[config.mk]
export PLATFORM = ihp-sg13g2
export DESIGN_NAME = flt2int_seq
export DESIGN_NICKNAME = d
export VERILOG_FILES = /design/src/rtl/flt2int_pkg.sv /design/src/rtl/flt2int_shifter.sv /design/src/rtl/flt2int_seq.sv
export SDC_FILE = /design/constraint.sdc
export NUM_CORES = 1
export LEC_CHECK = 0
export BUFFER_PORTS_ARGS = -buffer_cell sg13g2_buf_2
export CAP_MARGIN = 10
export CORE_ASPECT_RATIO = 1.4
export CORE_MARGIN = 20
export CORE_UTILIZATION = 60
export CTS_CLUSTER_SIZE = 4
export DETAILED_ROUTE_END_ITERATION = 12
export PLACE_DENSITY_LB_ADDON = 0.08
export SKIP_CTS_REPAIR_TIMING = 1
export SLEW_MARGIN = 20
export SYNTH_ARGS = -nofsm -noshare
export SYNTH_HDL_FRONTEND = slang
export SYNTH_HIERARCHICAL = 1
export SYNTH_SLANG_ARGS = --single-unit
[constraint.sdc]
create_clock -name clk -period 4.5 [get_ports clk]
set_clock_uncertainty 0.1 [all_clocks]
set_input_delay 0.45 -clock clk [delete_from_list [all_inputs] [get_ports clk]]
set_output_delay 0.45 -clock clk [all_outputs]
set_load 0.1 [all_outputs]
[src/rtl/flt2int_pkg.sv]
// Shared types and constants for the half-precision float to sign-magnitude
// integer converter.
package flt2int_pkg;

   localparam int EXP_W = 5;
   localparam int MAN_W = 10;
   localparam int SIG_W = MAN_W + 1;
   localparam int MAG_W = 15;
   localparam int CNT_W = 4;

   localparam logic [EXP_W-1:0] BIAS      = 5'd15;
   // Exponent at which sig (with its hidden bit) is already an integer.
   localparam logic [EXP_W-1:0] EXP_UNITY = BIAS + 5'(MAN_W);
   // From here up the value is at least 2^15 and cannot fit 15 magnitude bits.
   localparam logic [EXP_W-1:0] EXP_SAT   = 5'd30;
   // At or below this the value is below 0.5 and always rounds to zero.
   localparam logic [EXP_W-1:0] EXP_ZERO  = EXP_UNITY - 5'd12;

   localparam logic [MAG_W-1:0] MAX_MAG = 15'h7FFF;

   typedef enum logic [3:0] {
      IDLE,
      RD_HI,
      RD_LO,
      CLASS,
      SHIFT,
      ROUND,
      WR_HI,
      WR_LO,
      DONE
   } state_t;

   // How the latched exponent sends the conversion through the datapath.
   typedef enum logic [2:0] {
      CLS_SAT,
      CLS_ZERO,
      CLS_UNITY,
      CLS_SHR,
      CLS_SHL
   } cls_t;

   function automatic cls_t classify(input logic [EXP_W-1:0] e);
      cls_t c;
      if (e >= EXP_SAT)
         c = CLS_SAT;
      else if (e <= EXP_ZERO)
         c = CLS_ZERO;
      else if (e == EXP_UNITY)
         c = CLS_UNITY;
      else if (e < EXP_UNITY)
         c = CLS_SHR;
      else
         c = CLS_SHL;
      return c;
   endfunction

endpackage

[src/rtl/flt2int_shifter.sv]
// Magnitude register with one-bit-per-cycle shifting, guard/sticky capture
// for right shifts, round-to-nearest-even increment and a shift counter.
module flt2int_shifter
   import flt2int_pkg::*;
(
   input  logic             clk,
   input  logic             reset,
   input  logic             load,
   input  logic [MAG_W-1:0] load_val,
   input  logic [CNT_W-1:0] load_cnt,
   input  logic             shl,
   input  logic             shr,
   input  logic             rnd,
   output logic [MAG_W-1:0] mag,
   output logic             zero
);

   logic             guard;
   logic             sticky;
   logic [CNT_W-1:0] count;
   logic             round_up;

   // Nearest-even: bump when above half, or exactly half with an odd lsb.
   assign round_up = guard & (sticky | mag[0]);

   // Counter holds remaining shifts minus one, so zero marks the last shift.
   assign zero = (count == '0);

   // Magnitude, guard/sticky and count update according to the FSM command.
   always_ff @(posedge clk or posedge reset) begin
      if (reset) begin
         mag    <= '0;
         guard  <= 1'b0;
         sticky <= 1'b0;
         count  <= '0;
      end else if (load) begin
         mag    <= load_val;
         guard  <= 1'b0;
         sticky <= 1'b0;
         count  <= load_cnt;
      end else if (shr) begin
         mag    <= {1'b0, mag[MAG_W-1:1]};
         guard  <= mag[0];
         sticky <= sticky | guard;
         count  <= count - 1'b1;
      end else if (shl) begin
         mag    <= {mag[MAG_W-2:0], 1'b0};
         count  <= count - 1'b1;
      end else if (rnd) begin
         // Largest pre-round value is 32752, so the increment never wraps.
         if (round_up)
            mag <= mag + 1'b1;
      end
   end

endmodule

[src/rtl/flt2int_seq.sv]
// Memory-mapped converter: reads a half-precision float as two bytes,
// converts it to a 16-bit sign-magnitude integer with round-to-nearest-even
// and saturation, writes the two result bytes back and then holds done.
module flt2int_seq
   import flt2int_pkg::*;
#(
   parameter logic [7:0] SRC_HI = 8'd5,
   parameter logic [7:0] SRC_LO = 8'd6,
   parameter logic [7:0] DST_HI = 8'd1,
   parameter logic [7:0] DST_LO = 8'd2
) (
   input  logic       clk,
   input  logic       reset,
   input  logic       start,
   output logic       done,
   output logic [7:0] mem_addr,
   input  logic [7:0] mem_rd_data,
   output logic       mem_wr_en,
   output logic [7:0] mem_wr_data
);

   state_t           state;
   state_t           state_nxt;

   logic [7:0]       hi_byte;
   logic [7:0]       lo_byte;
   logic             left_dir;

   logic [EXP_W-1:0] exp_f;
   logic [SIG_W-1:0] sig;
   logic             sign;
   cls_t             cls;

   logic             load;
   logic             shl;
   logic             shr;
   logic             rnd;
   logic [MAG_W-1:0] load_val;
   logic [CNT_W-1:0] load_cnt;
   logic [MAG_W-1:0] mag;
   logic             zero;

   assign sign  = hi_byte[7];
   assign exp_f = hi_byte[6:2];
   assign sig   = {1'b1, hi_byte[1:0], lo_byte};
   assign cls   = classify(exp_f);

   // Initial magnitude and shift count chosen when the float is classified.
   always_comb begin
      load_val = '0;
      load_cnt = '0;
      case (cls)
         CLS_SAT:   load_val = MAX_MAG;
         CLS_ZERO:  load_val = '0;
         CLS_UNITY: load_val = MAG_W'(sig);
         CLS_SHR: begin
            load_val = MAG_W'(sig);
            load_cnt = CNT_W'(EXP_UNITY - exp_f - 5'd1);
         end
         CLS_SHL: begin
            load_val = MAG_W'(sig);
            load_cnt = CNT_W'(exp_f - EXP_UNITY - 5'd1);
         end
         default: load_val = '0;
      endcase
   end

   // Source byte latches and shift direction, captured in their own states.
   always_ff @(posedge clk or posedge reset) begin
      if (reset) begin
         hi_byte  <= '0;
         lo_byte  <= '0;
         left_dir <= 1'b0;
      end else begin
         if (state == RD_HI)
            hi_byte <= mem_rd_data;
         if (state == RD_LO)
            lo_byte <= mem_rd_data;
         if (state == CLASS)
            left_dir <= (cls == CLS_SHL);
      end
   end

   // State register.
   always_ff @(posedge clk or posedge reset) begin
      if (reset)
         state <= IDLE;
      else
         state <= state_nxt;
   end

   // Next-state logic; start is only honoured from IDLE and DONE.
   always_comb begin
      state_nxt = state;
      case (state)
         IDLE:    if (start) state_nxt = RD_HI;
         RD_HI:   state_nxt = RD_LO;
         RD_LO:   state_nxt = CLASS;
         CLASS: begin
            case (cls)
               CLS_SAT,
               CLS_ZERO:  state_nxt = WR_HI;
               CLS_UNITY: state_nxt = ROUND;
               default:   state_nxt = SHIFT;
            endcase
         end
         SHIFT:   if (zero) state_nxt = ROUND;
         ROUND:   state_nxt = WR_HI;
         WR_HI:   state_nxt = WR_LO;
         WR_LO:   state_nxt = DONE;
         DONE:    if (start) state_nxt = RD_HI;
         default: state_nxt = IDLE;
      endcase
   end

   // Memory bus, done flag and datapath commands decoded from the state.
   always_comb begin
      done        = 1'b0;
      mem_addr    = '0;
      mem_wr_en   = 1'b0;
      mem_wr_data = '0;
      load        = 1'b0;
      shl         = 1'b0;
      shr         = 1'b0;
      rnd         = 1'b0;
      case (state)
         RD_HI: mem_addr = SRC_HI;
         RD_LO: mem_addr = SRC_LO;
         CLASS: load = 1'b1;
         SHIFT: begin
            shl = left_dir;
            shr = ~left_dir;
         end
         ROUND: rnd = 1'b1;
         WR_HI: begin
            mem_addr    = DST_HI;
            mem_wr_en   = 1'b1;
            mem_wr_data = {sign, mag[14:8]};
         end
         WR_LO: begin
            mem_addr    = DST_LO;
            mem_wr_en   = 1'b1;
            mem_wr_data = mag[7:0];
         end
         DONE:  done = 1'b1;
         default: ;
      endcase
   end

   flt2int_shifter u_shifter (
      .clk      (clk),
      .reset    (reset),
      .load     (load),
      .load_val (load_val),
      .load_cnt (load_cnt),
      .shl      (shl),
      .shr      (shr),
      .rnd      (rnd),
      .mag      (mag),
      .zero     (zero)
   );

endmodule

# Word level (Yosys, flattened, before mapping)
# Cells that the tools add are included.
# op_classes
n_reduce_logical,13
n_bitwise,4
addsub,6
eq_ne,15
n_mux,30
magnitude_cmp,3
# ops
operator,n
$mux W15,5
$pmux W4 S8,1
$pmux W15 S2,1
$mux W4,5
$eq A4 B3 Y1 const B,4
$pmux W8 S2,1
$add A15 B1 Y15 const B,1
$mux W3,4
$pmux W3 S4,1
$sub A4 B1 Y4 const B,3
$mux W1,10
$eq A4 B2 Y1 const B,2
$logic_not A4 Y1,2
$pmux W4 S2,1
$reduce_bool A4 Y1,2
$eq A3 B2 Y1 const B,2
$reduce_or A2 Y1,3
$eq A5 B5 Y1 const B,1
$ge A5 B5 Y1 const B,1
$le A5 B4 Y1 const B,1
$lt A5 B5 Y1 const B,1
$eq A4 B1 Y1 const B,1
$eq A4 B4 Y1 const B,1
$ne A2 B1 Y1 const B,2
13 further kinds,15
# totals
out_inout_bits,18
regBits,42
word_cells,79
in_bits,11

# Logic depth before layout (Yosys ltp)
# Gate-level depths: netlist (run 1).
# depth
depth_word,9
depth_mapped,11
ltp_nobuf,8

# Cells and area by module
# Netlist (run 1), hierarchy kept.
# by_module_without_submodules
module,area_each_um2,seq_area_each_um2,cells_each,instances
flt2int_shifter,2866.1,1028.8,211,1
flt2int_seq,2578.1,1028.8,158,1

# Worst setup path before layout (run 1)
# OpenSTA, ideal clock, no wires.
# synth_timing
kind,reg-to-output
from,register state[2]
to,output port done
path_buffers,1
stages_incl_launch_ff,3
slack_ns,2.275
t_required_ns,3.950
arrival_time_ns,1.675
cell_sequence,dfrbpq_1 -> buf_1 -> nor4_1
# synth_between
elab_chain_len,2
# synth_lines
item,line_no,source
"start, declared",flt2int_seq.sv:22,state_t state;
"start signal, assigned",flt2int_seq.sv:89,state <= state_nxt;
$eq A4 B4 Y1,flt2int_seq.sv:126,case (state)
$mux W1,flt2int_seq.sv:126,
"end, declared",flt2int_seq.sv:15,"output logic done,"
# No other way between the ends.

# Worst setup path in the final report (run 1)
# layout_timing
from,register state[1]
to,register u_shifter.mag[2]
# layout_between
elab_cells_between_ends,13
cone_classes,eq/ne (3); mux (7); reduce/logical (3)
# layout_rtl
item,line_no,source
$eq A4 B3 Y1 (*),flt2int_seq.sv:126,
$mux W1 (*),flt2int_seq.sv:126,
net shr,flt2int_seq.sv:36,logic shr;
$reduce_bool A4 Y1 (no line) or $mux W15 (tied branches),-,
$reduce_and A2 Y1 (no line) or $mux W15 (tied branches),-,
"end signal, assigned",flt2int_shifter.sv:42,"mag <= {1'b0, mag[MAG_W-1:1]};"
"end signal, assigned",flt2int_shifter.sv:47,"mag <= {mag[MAG_W-2:0], 1'b0};"
"end signal, assigned",flt2int_shifter.sv:52,mag <= mag + 1'b1;
"end, declared",flt2int_shifter.sv:14,"output logic [MAG_W-1:0] mag,"
# The timed path passes the listed nets; every way through them passes the cells marked *.
# A chain may end at the register's enable or synchronous reset.

==> results of run 1 <==
[stage by stage]
step / power (W) / setup slack [ns] / hold WS [ns]
2_1_floorplan: 0.00170 / 2.27 / 0.160
3_3_place_gp: 0.00183 / 2.70 / 0.175
4_1_cts: 0.00201 / 2.61 / 0.196
5_1_grt: 0.00214 / 2.42 / 0.210
6_report: 0.00201 / 2.58 / 0.191
3_5_place_dp: 0.00185 / 2.64 / 0.183
[cell families after synthesis]
logic type / synth area share
multiplexers: 0.0743
XOR/XNOR: 0.0187
AND/OR/NAND/NOR: 0.237
AO/OA/AOI/OAI: 0.192
buffers and inverters: 0.0980
flip-flops: 0.378
other: 0.00133
[cell type report]
type                       instances  share of cell area
clock buffer                       9              0.0230
clock inverter                     6             0.00575
multi-input combinational        280               0.501
timing repair buffer              61              0.0852
inverter                          17              0.0166
tie                                5             0.00639
sequential                        42               0.362
[sequential cells by signal, indices dropped and copies added (netlist names)]
register,flops
hi_byte,8
u_shifter/guard,1
u_shifter/sticky,1
state,4
lo_byte,8
u_shifter/mag,15
left_dir,1
u_shifter/count,4
[synthesized netlist by cell type (7+ instances only)]
library cell     number
sg13g2_a21oi_1       29
sg13g2_nor3_1        14
sg13g2_dfrbpq_1      42
sg13g2_nor2_1        23
sg13g2_mux2_1        19
sg13g2_and2_1         7
sg13g2_nand3_1       13
sg13g2_buf_8          7
sg13g2_nor2b_1       12
sg13g2_a21o_1        12
sg13g2_inv_1         16
sg13g2_buf_1         14
sg13g2_o21ai_1       41
sg13g2_xnor2_1        7
sg13g2_a22oi_1       20
sg13g2_nand2_1       32
sg13g2_nand2b_1      16
[critical path, delay by kind of cell (launching register included)]
kind | cells | cell delay (ns)
buffers and inverters | 2 | 0.23
AND/OR/NAND/NOR | 7 | 1.28
flip-flops | 1 | 0.20
[layer usage]
metal   vias to the layer above  part of all wire  wire [um]
Metal3                      153              0.38       4070
Metal1                     1420                 -          -
Metal2                     1310              0.54       5830
Metal5                        -            0.0015         16
Metal4                        4             0.084        908
[worst max path at each step]
stage,slack [ns],cells after the start,startpoint,endpoint
6_report,2.58,9,state[1],u_shifter/mag[2]
5_1_grt,2.42,10,state[3],u_shifter/count[2]
4_1_cts,2.61,7,state[2],mem_addr[0]
3_5_place_dp,2.64,8,state[0],u_shifter/mag[3]
3_3_place_gp,2.70,11,state[3],u_shifter/mag[8]
2_1_floorplan,2.27,2,state[2],done
[power by group]
part	total (W)	switching (W)	internal, W
sequential	0.000867	0.000112	0.000755
clock	0.000162	0.0000849	0.0000774
combinational	0.000983	0.000615	0.000367
total	0.00201	0.000812	0.00120
==> out/qor_table.md, run 1 <==
| Item | Value |
|---|---|
| Outcome | complete, no violations |
| Clock-pin transition on the worst setup and hold timing paths | 0.05 ns |
| Commonest non-fill, non-tap cells in the layout | sg13g2_dfrbpq_1, sg13g2_o21ai_1, sg13g2_buf_1, sg13g2_nand2_1, sg13g2_a21oi_1 |
| Max incr delay on CP | 0.44 ns |
| Via count of the first global-routing pass | 2776 |
| Power density of the placed cells | 354 nW/um^2 |
| Slew margin rel. | 0.783 |
| Congestion Overflow GR | 0 |
| Post-DP Area | 5520 um^2 |
| TritonCTS buffer count | 9 |
| Area of the multi-input gates | 2850 um^2 |
| Global-route layer with the greatest usage | Metal2 |
| Count of cells along the worst register-to-register path | 9 |
| Hold Crit Depth | 2 |
| Peak Freq | 521 MHz |
| Die Span Y | 153 um |
| Mean cell area of the mapped netlist | 14.8 um^2 |
| Fraction of the yosys area taken by sequential cells | 0.378 |
| Fillers | 478 |
| Tap cells | 0 |
| Leakage | 217 nW |
| Class of the most critical hold timing path | reg -> reg |
| Worst EP required | 4.52 ns |
| Detail Placement HPWL | 8480 um |
| Clock net sink count | 42 |
| NumNets Final | 427 |
| Layout overhead on the synthesized area | 4.37% |
| Peak supply drop | 2880 uV |
| First-iteration detailed-routing DRC count | 259 |
| Top cell type's share of synthesized area | 0.378 |
| Number of vias in the routed layout | 2887 |
| Number of max-slew violations in the final report | 0 |
| Cell area after synthesis | 5450 um^2 |
| Measured slew at the worst slew-check pin | 0.545 ns |
| Global-route wire length before repair | 17600 um |
| TritonCTS clock tree | done |
| Register Area | 2060 um^2 |
| Insertion delay to the later sink of the worst-skew pair | 0.23 ns |
| Synth area leaders | sg13g2_dfrbpq_1, sg13g2_o21ai_1, sg13g2_mux2_1 |
| CTS H-Tree Depth | 3 |
| Detailed-route DRC error count | 0 |
| Most common cell after layout, fill and taps aside | sg13g2_dfrbpq_1 |
| Average wire length per cell after detail routing | 25.8 um |
| Post-synthesis sequential element count | 42 |
| Hold Path Origin | u_shifter/sticky |
| Wire length reported by the detailed router | 10800 um |
| Total Die Area | 18400 um^2 |
| Share of post-route cells with drive strength above 1 | 0.102 |
| Cell total after placement | 405 |
| Maximum number of pins on one net before global-route repair | 9 |
| Final standard cell area without fillers | 5680 um^2 |
| Floorplan Core Area | 8790 um^2 |
| IO Pins | 29 |
| Antenna cell count | 0 |
| Total Neg Setup Slack | 0 ns |
| Final Util | 0.647 |
| Period utilization | 0.426 |
| Vias/cell | 6.87 |
| Endpoint of the worst hold path | u_shifter/sticky |
| Hold Vio Cnt, Final | 0 |
| Tot GR Track Use | 0.0852 |
| Metal2 track utilization from global routing | 0.232 |
| IO buf count | 23 |
| Final setup fails | 0 |
| Worst-case register-to-register setup slack | 2.58 ns |
| Netlist cell types | 34 |
| # rows | 29 |
| Unrepaired setup endpoints after global routing | false |
| Worst EP arrival | 1.93 ns |
| Maximum count of clock buffers along a single path | 2 |
| Drt pass-1 iters | 5 |
| Cell type with the largest total area after synthesis | sg13g2_dfrbpq_1 |
| Global-route Metal3 utilization | 0.114 |
| Critical-path cell with the highest stage delay | sg13g2_nor4_1 |
| GR Metal4 Demand/Resource | 0.00834 |
| RePlAce Congestion | 0.499 |
| Initial antenna violation count | 0 |
| Largest fanout on the critical path | 8 |
| Starting density of the core | 0.620 |
| Clock period minus final worst setup slack | 1.92 ns |
| Cells along the critical path | inv_2 > nand2_1 > nor4_1 > or2_1 > nor2_1 > and2_1 > buf_1 > nor3_1 > nand2b_1 |
| Kind of capture point of the worst setup path | register |
| Reg2reg end | u_shifter/mag[2] |
| Number of max-cap violations | 0 |
| Clock root buffer | sg13g2_buf_4 |
| Launching element type of the critical path | register |
| Launching point of the worst reg2reg path | state[1] |
| Die width | 121 um |
| Crit path kind | reg -> reg |
| Warnings, synthesis | 4 |
| Number of nets still failing antenna checks after routing | 0 |
| Synth Flop Type | sg13g2_dfrbpq_1 |
| Max-fanout violation count | 0 |
| Synth Instances | 369 |
| Post-route insts no fill | 420 |
(Power assumes the default switching activity.)
==> run 2: changes to the inputs <==
ABC_AREA = 1   (was unset)
clock period = 1.8 ns   (was 4.5 ns; I/O delays follow)
==> run 2 against run 1 <==
Final cell count rose by 4.8%. Area after synthesis fell by 9.6%. Routed wire length fell by 13%. First-iteration DRC count fell by 12%. Clock-buffer cell count did not move. Register-to-register slack got worse by 2.4 ns. Hold slack got worse by 0.15 ns. Sequential share of layout area rose by 1.9 points. Setup slack got worse by 2.4 ns. Sequential power rose to 2.5 times the previous value. Synthesized cell count rose by 3.8%. Critical path depth rose by 2. Critical path type unchanged.
==> out/qor_table.md, run 2 <==
| Item | Value | Delta |
|---|---|---|
| Worst EP arrival | 1.65 ns | was 1.93 ns |
| IO Pins | 29 | unchanged |
| Clock-pin transition on the worst setup and hold timing paths | 0.04 ns | was 0.05 ns |
| Top cell type's share of synthesized area | 0.418 | was 0.378 |
| Total Die Area | 17200 um^2 | was 18400 um^2 |
| Tap cells | 0 | unchanged |
| Average wire length per cell after detail routing | 21.5 um | was 25.8 um |
| Maximum count of clock buffers along a single path | 2 | unchanged |
| Congestion Overflow GR | 0 | unchanged |
| Netlist cell types | 28 | was 34 |
| Measured slew at the worst slew-check pin | 0.251 ns | was 0.545 ns |
| Worst path buffer plus inverter count | 2 | unchanged |
| Power density of the placed cells | 907 nW/um^2 | was 354 nW/um^2 |
| Post-synthesis sequential element count | 42 | unchanged |
| Outcome | complete, no violations | unchanged |
| Max-fanout violation count | 0 | unchanged |
| Endpoint of the worst hold path | hi_byte[1] | was u_shifter/sticky |
| Vias/cell | 6.10 | was 6.87 |
| Final standard cell area without fillers | 5390 um^2 | was 5680 um^2 |
| Final Util | 0.693 | was 0.647 |
| Commonest cells in the synthesized netlist | sg13g2_nand2_1, sg13g2_o21ai_1, sg13g2_inv_1 | was sg13g2_dfrbpq_1, sg13g2_o21ai_1, sg13g2_nand2_1 |
| Via count of the first global-routing pass | 2397 | was 2776 |
| Launching point of the worst reg2reg path | u_shifter/mag[2] | was state[1] |
| Commonest non-fill, non-tap cells in the layout | sg13g2_nand2_1, sg13g2_inv_1, sg13g2_o21ai_1, sg13g2_dfrbpq_1, sg13g2_a21oi_1 | was sg13g2_dfrbpq_1, sg13g2_o21ai_1, sg13g2_buf_1, sg13g2_nand2_1, sg13g2_a21oi_1 |
| Layout overhead on the synthesized area | 9.54% | was 4.37% |
| Wire length reported by the detailed router | 9450 um | was 10800 um |
| CTS H-Tree Depth | 3 | unchanged |
| Cell area after synthesis | 4920 um^2 | was 5450 um^2 |
| Cells along the critical path | inv_2 > nor3_2 > nand4_1 > buf_2 > nor3_2 > nand3_1 > nand2_2 > nand3_1 > nand3_1 > nand2_1 > a21oi_2 | was inv_2 > nand2_1 > nor4_1 > or2_1 > nor2_1 > and2_1 > buf_1 > nor3_1 > nand2b_1 |
| Initial antenna violation count | 0 | unchanged |
| Largest regs | u_shifter/mag x15, hi_byte x8, lo_byte x8 | unchanged |
| Tot GR Track Use | 0.0770 | was 0.0852 |
| Peak supply drop | 11300 uV | was 2880 uV |
| Slew margin rel. | 0.900 | was 0.783 |
| Clock net sink count | 42 | unchanged |
| Largest fanout on the critical path | 5 | was 8 |
| Crit path kind | reg -> reg | unchanged |
| Insertion delay to the later sink of the worst-skew pair | 0.24 ns | was 0.23 ns |
| Fraction of the yosys area taken by sequential cells | 0.418 | was 0.378 |
| Total Neg Setup Slack | 0 ns | unchanged |
| Critical-path cell with the highest stage delay | sg13g2_dfrbpq_1 | was sg13g2_nor4_1 |
| Leakage | 173 nW | was 217 nW |
| Most common cell in the netlist | sg13g2_nand2_1 | was sg13g2_dfrbpq_1 |
| Period utilization | 0.914 | was 0.426 |
| Launching element type of the critical path | register | unchanged |
| Worst hold-check slack | 0.0368 ns | was 0.191 ns |
| Clock root buffer | sg13g2_buf_4 | unchanged |
| Total design power | 0.00490 W | was 0.00201 W |
| Share of post-route cells with drive strength above 1 | 0.130 | was 0.102 |
| Die width | 117 um | was 121 um |
| Number of nets still failing antenna checks after routing | 0 | unchanged |
| NumNets Final | 447 | was 427 |
| Family with the most delay on the worst path | simple AND/OR/NAND/NOR gates | unchanged |
| Count of cells along the worst register-to-register path | 11 | was 9 |
| Reg2reg end | u_shifter/mag[13] | was u_shifter/mag[2] |
| Die Span Y | 147 um | was 153 um |
| Starting density of the core | 0.632 | was 0.620 |
| Hold Path Origin | mem_rd_data[1] | was u_shifter/sticky |
| Hold Crit Depth | 3 | was 2 |
| Number of max-cap violations | 0 | unchanged |
| Peak Freq | 608 MHz | was 521 MHz |
| First-iteration detailed-routing DRC count | 229 | was 259 |
| Most common cell after layout, fill and taps aside | sg13g2_nand2_1 | was sg13g2_dfrbpq_1 |
| Drt pass-1 iters | 5 | unchanged |
| RePlAce Congestion | 0.495 | was 0.499 |
| Max reg flops | 15 | unchanged |
| Detail Placement HPWL | 7700 um | was 8480 um |
| Cell mode on critical path | sg13g2_nand3_1 |  |
| Clock period minus final worst setup slack | 1.64 ns | was 1.92 ns |
| Number of vias in the routed layout | 2686 | was 2887 |
| Register bank with the most flops | u_shifter/mag | unchanged |
| Hold Vio Cnt, Final | 0 | unchanged |
| Synth area leaders | sg13g2_dfrbpq_1, sg13g2_o21ai_1, sg13g2_nand2_1 | was sg13g2_dfrbpq_1, sg13g2_o21ai_1, sg13g2_mux2_1 |
| Synth Instances | 383 | was 369 |
| TritonCTS clock tree | done | unchanged |
| Worst-case register-to-register setup slack | 0.16 ns | was 2.58 ns |
| Unrepaired setup endpoints after global routing | false | unchanged |
| Antenna cell count | 0 | unchanged |
| IO buf count | 23 | unchanged |
| Max incr delay on CP | 0.25 ns | was 0.44 ns |
| Post-DP Area | 5210 um^2 | was 5520 um^2 |
| Warnings, synthesis | 4 | unchanged |
| Number of max-slew violations in the final report | 0 | unchanged |
| Global-route wire length before repair | 14800 um | was 17600 um |
| Mean cell area of the mapped netlist | 12.9 um^2 | was 14.8 um^2 |
| Floorplan Core Area | 7790 um^2 | was 8790 um^2 |
| Cell type with the largest total area after synthesis | sg13g2_dfrbpq_1 | unchanged |
| Detailed-route DRC error count | 0 | unchanged |
| Kind of capture point of the worst setup path | register | unchanged |
| # rows | 27 | was 29 |
| Class of the most critical hold timing path | in -> reg | was reg -> reg |
| Maximum number of pins on one net before global-route repair | 9 | unchanged |
| TritonCTS buffer count | 9 | unchanged |
| Synth Flop Type | sg13g2_dfrbpq_1 | unchanged |
| Final setup fails | 0 | unchanged |
| Worst EP required | 1.81 ns | was 4.52 ns |
## run 2: cell types whose count changed after synthesis, moves of 9 or more
cell	change
sg13g2_inv_1	+41
sg13g2_nand2_1	+37
sg13g2_mux2_1	-19
sg13g2_o21ai_1	+18
sg13g2_nor2b_1	-11
sg13g2_a21o_1	-10
sg13g2_nand2b_1	-10
sg13g2_nor3_1	-10
sg13g2_a22oi_1	-9
## run 2: worst reg2reg max path, stage by stage (launching register included)
cell and delay (ns):
sg13g2_dfrbpq_1 0.25, sg13g2_inv_2 0.08, sg13g2_nor3_2 0.17, sg13g2_nand4_1 0.15, sg13g2_buf_2 0.12, sg13g2_nor3_2 0.11, sg13g2_nand3_1 0.19, sg13g2_nand2_2 0.08
sg13g2_nand3_1 0.09, sg13g2_nand3_1 0.07, sg13g2_nand2_1 0.07, sg13g2_a21oi_2 0.06
## run 2: per-layer routing
| layer | wire length [um] | part of all wire | track usage | vias to the layer above |
|---|---|---|---|---|
| Metal2 | 5310 | 0.56 | 0.230 | 1188 |
| Metal1 | - | - | - | 1395 |
| Metal3 | 3450 | 0.37 | 0.0960 | 103 |
| Metal5 | 0 | 0 | 0 | - |
| Metal4 | 692 | 0.073 | 0.000556 | 0 |
## run 2: layout make-up
class	count	area [um^2]
Fill cell	418	2400
Multi-Input combinational cell	261	2340
Sequential cell	42	2060
Timing Repair Buffer	56	459
Inverter	61	339
Clock buffer	9	131
Tie cell	5	36.3
Clock inverter	6	32.7
## run 2: cell families after synthesis
kind of cell	synth area share
flops	0.418
buf+inv	0.106
other cells	0.00147
xor+xnor	0.0118
simple gates	0.244
compound gates	0.219
## run 2: power breakdown
part / switching, W / internal [W] / total [W]
Sequential: 0.000260 / 0.00191 / 0.00217
Clock: 0.000214 / 0.000194 / 0.000408
Combinational: 0.00162 / 0.000700 / 0.00232
## run 2: metrics by stage
step	setup WS, ns	instances
6_report	0.155	440
5_1_grt	0.0208	440
2_1_floorplan	0.191	387
4_1_cts	0.126	438
3_5_place_dp	0.147	423
3_3_place_gp	0.204	423
## run 2: worst max-delay path by stage
stage | startpoint | endpoint | slack [ns] | cells past startpoint
finish | u_shifter/mag[2] | u_shifter/mag[13] | 0.16 | 11
global placement | u_shifter/mag[2] | u_shifter/mag[13] | 0.20 | 11
global route | u_shifter/mag[2] | u_shifter/mag[13] | 0.02 | 12
detailed placement | u_shifter/mag[2] | u_shifter/mag[13] | 0.15 | 10
floorplan | state[1] | mem_wr_data[0] | 0.19 | 4
CTS | u_shifter/mag[2] | u_shifter/mag[13] | 0.13 | 10
==> run 3: changes to the inputs <==
clock period = 1.7 ns   (was 1.8 ns; I/O delays follow)
==> run 3 against run 2 <==
Maximum frequency grew 3.8%. Cell area rose by 1.2%. Combinational power rose by 9.1%. Largest power group unchanged. Highest routed layer is now Metal5. Clock-buffer cell count did not move. Flip-flop and latch count unchanged. Critical path type unchanged. Non-clock buffer count is 1 higher. Final cell count is 0.23% higher. Hold slack got worse by 0.0058 ns. Critical endpoint unchanged. Clock power rose by 6.1%. Setup slack got worse by 0.040 ns.
==> out/qor_table.md, run 3 (same netlist as run 2, synthesis figures left out) <==
| Item | Value | Delta |
|---|---|---|
| Number of vias in the routed layout | 2700 | was 2686 |
| Clock root buffer | sg13g2_buf_4 | unchanged |
| Tot GR Track Use | 0.0816 | was 0.0770 |
| Die Span Y | 147 um | unchanged |
| Fillers | 407 | was 418 |
| Metal2 layer wirelength in the final routing | 5460 um | was 5310 um |
| Detailed-route DRC error count | 0 | unchanged |
| Crit path kind | reg -> reg | unchanged |
| Register bank with the most flops | u_shifter/mag | unchanged |
| Initial antenna violation count | 0 | unchanged |
| # rows | 27 | unchanged |
| Average wire length per cell after detail routing | 22.5 um | was 21.5 um |
| IO buf count | 23 | unchanged |
| Number of nets still failing antenna checks after routing | 0 | unchanged |
| Outcome | complete, no violations | unchanged |
| Amount of wire on Metal3 after detailed routing | 3630 um | was 3450 um |
| Area of the multi-input gates | 2360 um^2 | was 2340 um^2 |
| Launching point of the worst reg2reg path | u_shifter/mag[1] | was u_shifter/mag[2] |
| Max-fanout violation count | 0 | unchanged |
| Drt pass-1 iters | 4 | was 5 |
| Vias/cell | 6.12 | was 6.10 |
| Final Util | 0.701 | was 0.693 |
| Hold Vio Cnt, Final | 0 | unchanged |
| Setup ws final | 0.115 ns | was 0.155 ns |
| Kind of capture point of the worst setup path | register | unchanged |
| Max reg flops | 15 | unchanged |
| Largest regs | u_shifter/mag x15, hi_byte x8, lo_byte x8 | unchanged |
| Post-DP Area | 5210 um^2 | about the same |
| Most common cell after layout, fill and taps aside | sg13g2_nand2_1 | unchanged |
| Reg2reg end | u_shifter/mag[13] | unchanged |
| Worst hold-check slack | 0.0309 ns | was 0.0368 ns |
| Period utilization | 0.932 | was 0.914 |
| Worst EP required | 1.71 ns | was 1.81 ns |
| Wire length reported by the detailed router | 9930 um | was 9450 um |
| Pre-CTS worst setup slack | 0.0261 ns | was 0.147 ns |
| Launching element type of the critical path | register | unchanged |
| Antenna cell count | 0 | unchanged |
| Measured slew at the worst slew-check pin | 0.289 ns | was 0.251 ns |
| Worst path buffer plus inverter count | 2 | unchanged |
| Metal4 WL | 810 um | was 692 um |
| Cell mode on critical path | sg13g2_nand2_1 | was sg13g2_nand3_1 |
| Layout overhead on the synthesized area | 10.9% | was 9.54% |
| Final setup fails | 0 | unchanged |
| Worst-case register-to-register setup slack | 0.12 ns | was 0.16 ns |
| Commonest non-fill, non-tap cells in the layout | sg13g2_nand2_1, sg13g2_inv_1, sg13g2_o21ai_1, sg13g2_dfrbpq_1, sg13g2_a21oi_1 | unchanged |
| Slew margin rel. | 0.885 | was 0.900 |
| Maximum number of pins on one net before global-route repair | 9 | unchanged |
| Worst EP arrival | 1.60 ns | was 1.65 ns |
| Floorplan Core Area | 7790 um^2 | unchanged |
| Detail Placement HPWL | 8010 um | was 7700 um |
| NumNets Final | 448 | was 447 |
| Max incr delay on CP | 0.25 ns | about the same |
| First-iteration detailed-routing DRC count | 328 | was 229 |
| Fraction of power spent switching nets | 0.430 | was 0.428 |
| Share of power burned in combinational logic | 0.481 | was 0.474 |
| RePlAce Congestion | 0.490 | was 0.495 |
| Maximum count of clock buffers along a single path | 2 | unchanged |
| Clock power frac | 0.082 | was 0.083 |
| Clock period minus final worst setup slack | 1.58 ns | was 1.64 ns |
| Power density of the placed cells | 963 nW/um^2 | was 907 nW/um^2 |
| TritonCTS clock tree | done | unchanged |
| Cell internal power dissipation | 0.00300 W | was 0.00280 W |
| Via count of the first global-routing pass | 2486 | was 2397 |
| Number of max-cap violations | 0 | unchanged |
| Final standard cell area without fillers | 5460 um^2 | was 5390 um^2 |
| Global-route wire length before repair | 15800 um | was 14800 um |
| Hold Crit Depth | 3 | unchanged |
| Net switching power figure | 0.00226 W | was 0.00209 W |
| IO Pins | 29 | unchanged |
| Register Area | 2060 um^2 | about the same |
| Endpoint of the worst hold path | lo_byte[1] | was hi_byte[1] |
| Leakage | 171 nW | was 173 nW |
| Tap cells | 0 | unchanged |
| CTS H-Tree Depth | 3 | unchanged |
| Die width | 117 um | unchanged |
| Insertion delay to the later sink of the worst-skew pair | 0.23 ns | was 0.24 ns |
| Starting density of the core | 0.632 | unchanged |
| Clock-pin transition on the worst setup and hold timing paths | 0.05 ns | was 0.04 ns |
| Share of post-route cells with drive strength above 1 | 0.159 | was 0.130 |
| Number of max-slew violations in the final report | 0 | unchanged |
| Total Neg Setup Slack | 0 ns | unchanged |
| Sequential group share of total power | 0.437 | was 0.443 |
| Cells along the critical path | nand2_2 > nor3_2 > nand4_1 > buf_2 > nor3_2 > nand3_1 > buf_4 > nand2_2 > nand2_1 > nand2_1 > nand3_1 > nand2_1 > a21oi_2 | was inv_2 > nor3_2 > nand4_1 > buf_2 > nor3_2 > nand3_1 > nand2_2 > nand3_1 > nand3_1 > nand2_1 > a21oi_2 |
| Family with the most delay on the worst path | simple AND/OR/NAND/NOR gates | unchanged |
| Critical-path cell with the highest stage delay | sg13g2_dfrbpq_1 | unchanged |
| Total Die Area | 17200 um^2 | unchanged |
| Hold Path Origin | mem_rd_data[1] | unchanged |
| Congestion Overflow GR | 0 | unchanged |
| Peak Freq | 631 MHz | was 608 MHz |
| Peak supply drop | 17800 uV | was 11300 uV |
| Clock net sink count | 42 | unchanged |
| Largest fanout on the critical path | 6 | was 5 |
| Count of cells along the worst register-to-register path | 13 | was 11 |
| TritonCTS buffer count | 9 | unchanged |
| Class of the most critical hold timing path | in -> reg | unchanged |
==> run 3: cell count changes in the layout (fill, tap and decap cells not counted), sizes merged <==
cell  previous run  this run
buf             65        66
==> run 3: through the flow <==
| step | std cells | power (W) |
|---|---|---|
| 3_3_place_gp | 423 | 0.00471 |
| 5_1_grt | 441 | 0.00562 |
| 6_report | 441 | 0.00526 |
| 3_5_place_dp | 423 | 0.00477 |
| 2_1_floorplan | 387 | 0.00420 |
| 4_1_cts | 438 | 0.00521 |
==> run 3: metal layers <==
metal / share of wire / vias up / global-route usage
Metal3: 0.37 / 116 / 0.100
Metal1: - / 1399 / -
Metal5: 0.0028 / - / 0
Metal2: 0.55 / 1183 / 0.245
Metal4: 0.082 / 2 / 0.00111
==> run 3: worst register-to-register path: cells and delay by family (launching register included) <==
| kind | cells | stage delay, ns |
|---|---|---|
| flip-flops | 1 | 0.25 |
| AND/OR/NAND/NOR | 10 | 0.83 |
| AO/OA/AOI/OAI | 1 | 0.05 |
| buffers and inverters | 2 | 0.22 |
==> run 3: final cells by class <==
type,count,share of cell area
Inverter,61,0.0625
Sequential cell,42,0.377
Multi-Input combinational cell,261,0.432
Timing Repair Buffer,57,0.0924
Clock buffer,9,0.0239
Tie cell,5,0.00664
Clock inverter,6,0.00598
==> run 3: power groups by stage <==
stage	Combinational (W)	Sequential (W)	Clock (W)
after floorplan	0.00198	0.00222	0
after global placement	0.00241	0.00231	0
after detailed placement	0.00246	0.00231	0
after CTS	0.00246	0.00230	0.000445
after global routing	0.00279	0.00234	0.000487
final	0.00253	0.00230	0.000433
==> run 3: worst max path at each step <==
stage                                start                 to  slack (ns)  cells past startpoint
final                     u_shifter/mag[1]  u_shifter/mag[13]        0.12                     13
after global routing              state[2]     mem_wr_data[7]       -0.03                      8
after CTS                 u_shifter/mag[2]  u_shifter/mag[13]       0.008                     11
after detailed placement  u_shifter/mag[2]  u_shifter/mag[13]        0.03                     11
after global placement    u_shifter/mag[2]  u_shifter/mag[13]        0.07                     11
after floorplan                   state[1]     mem_wr_data[0]        0.10                      4
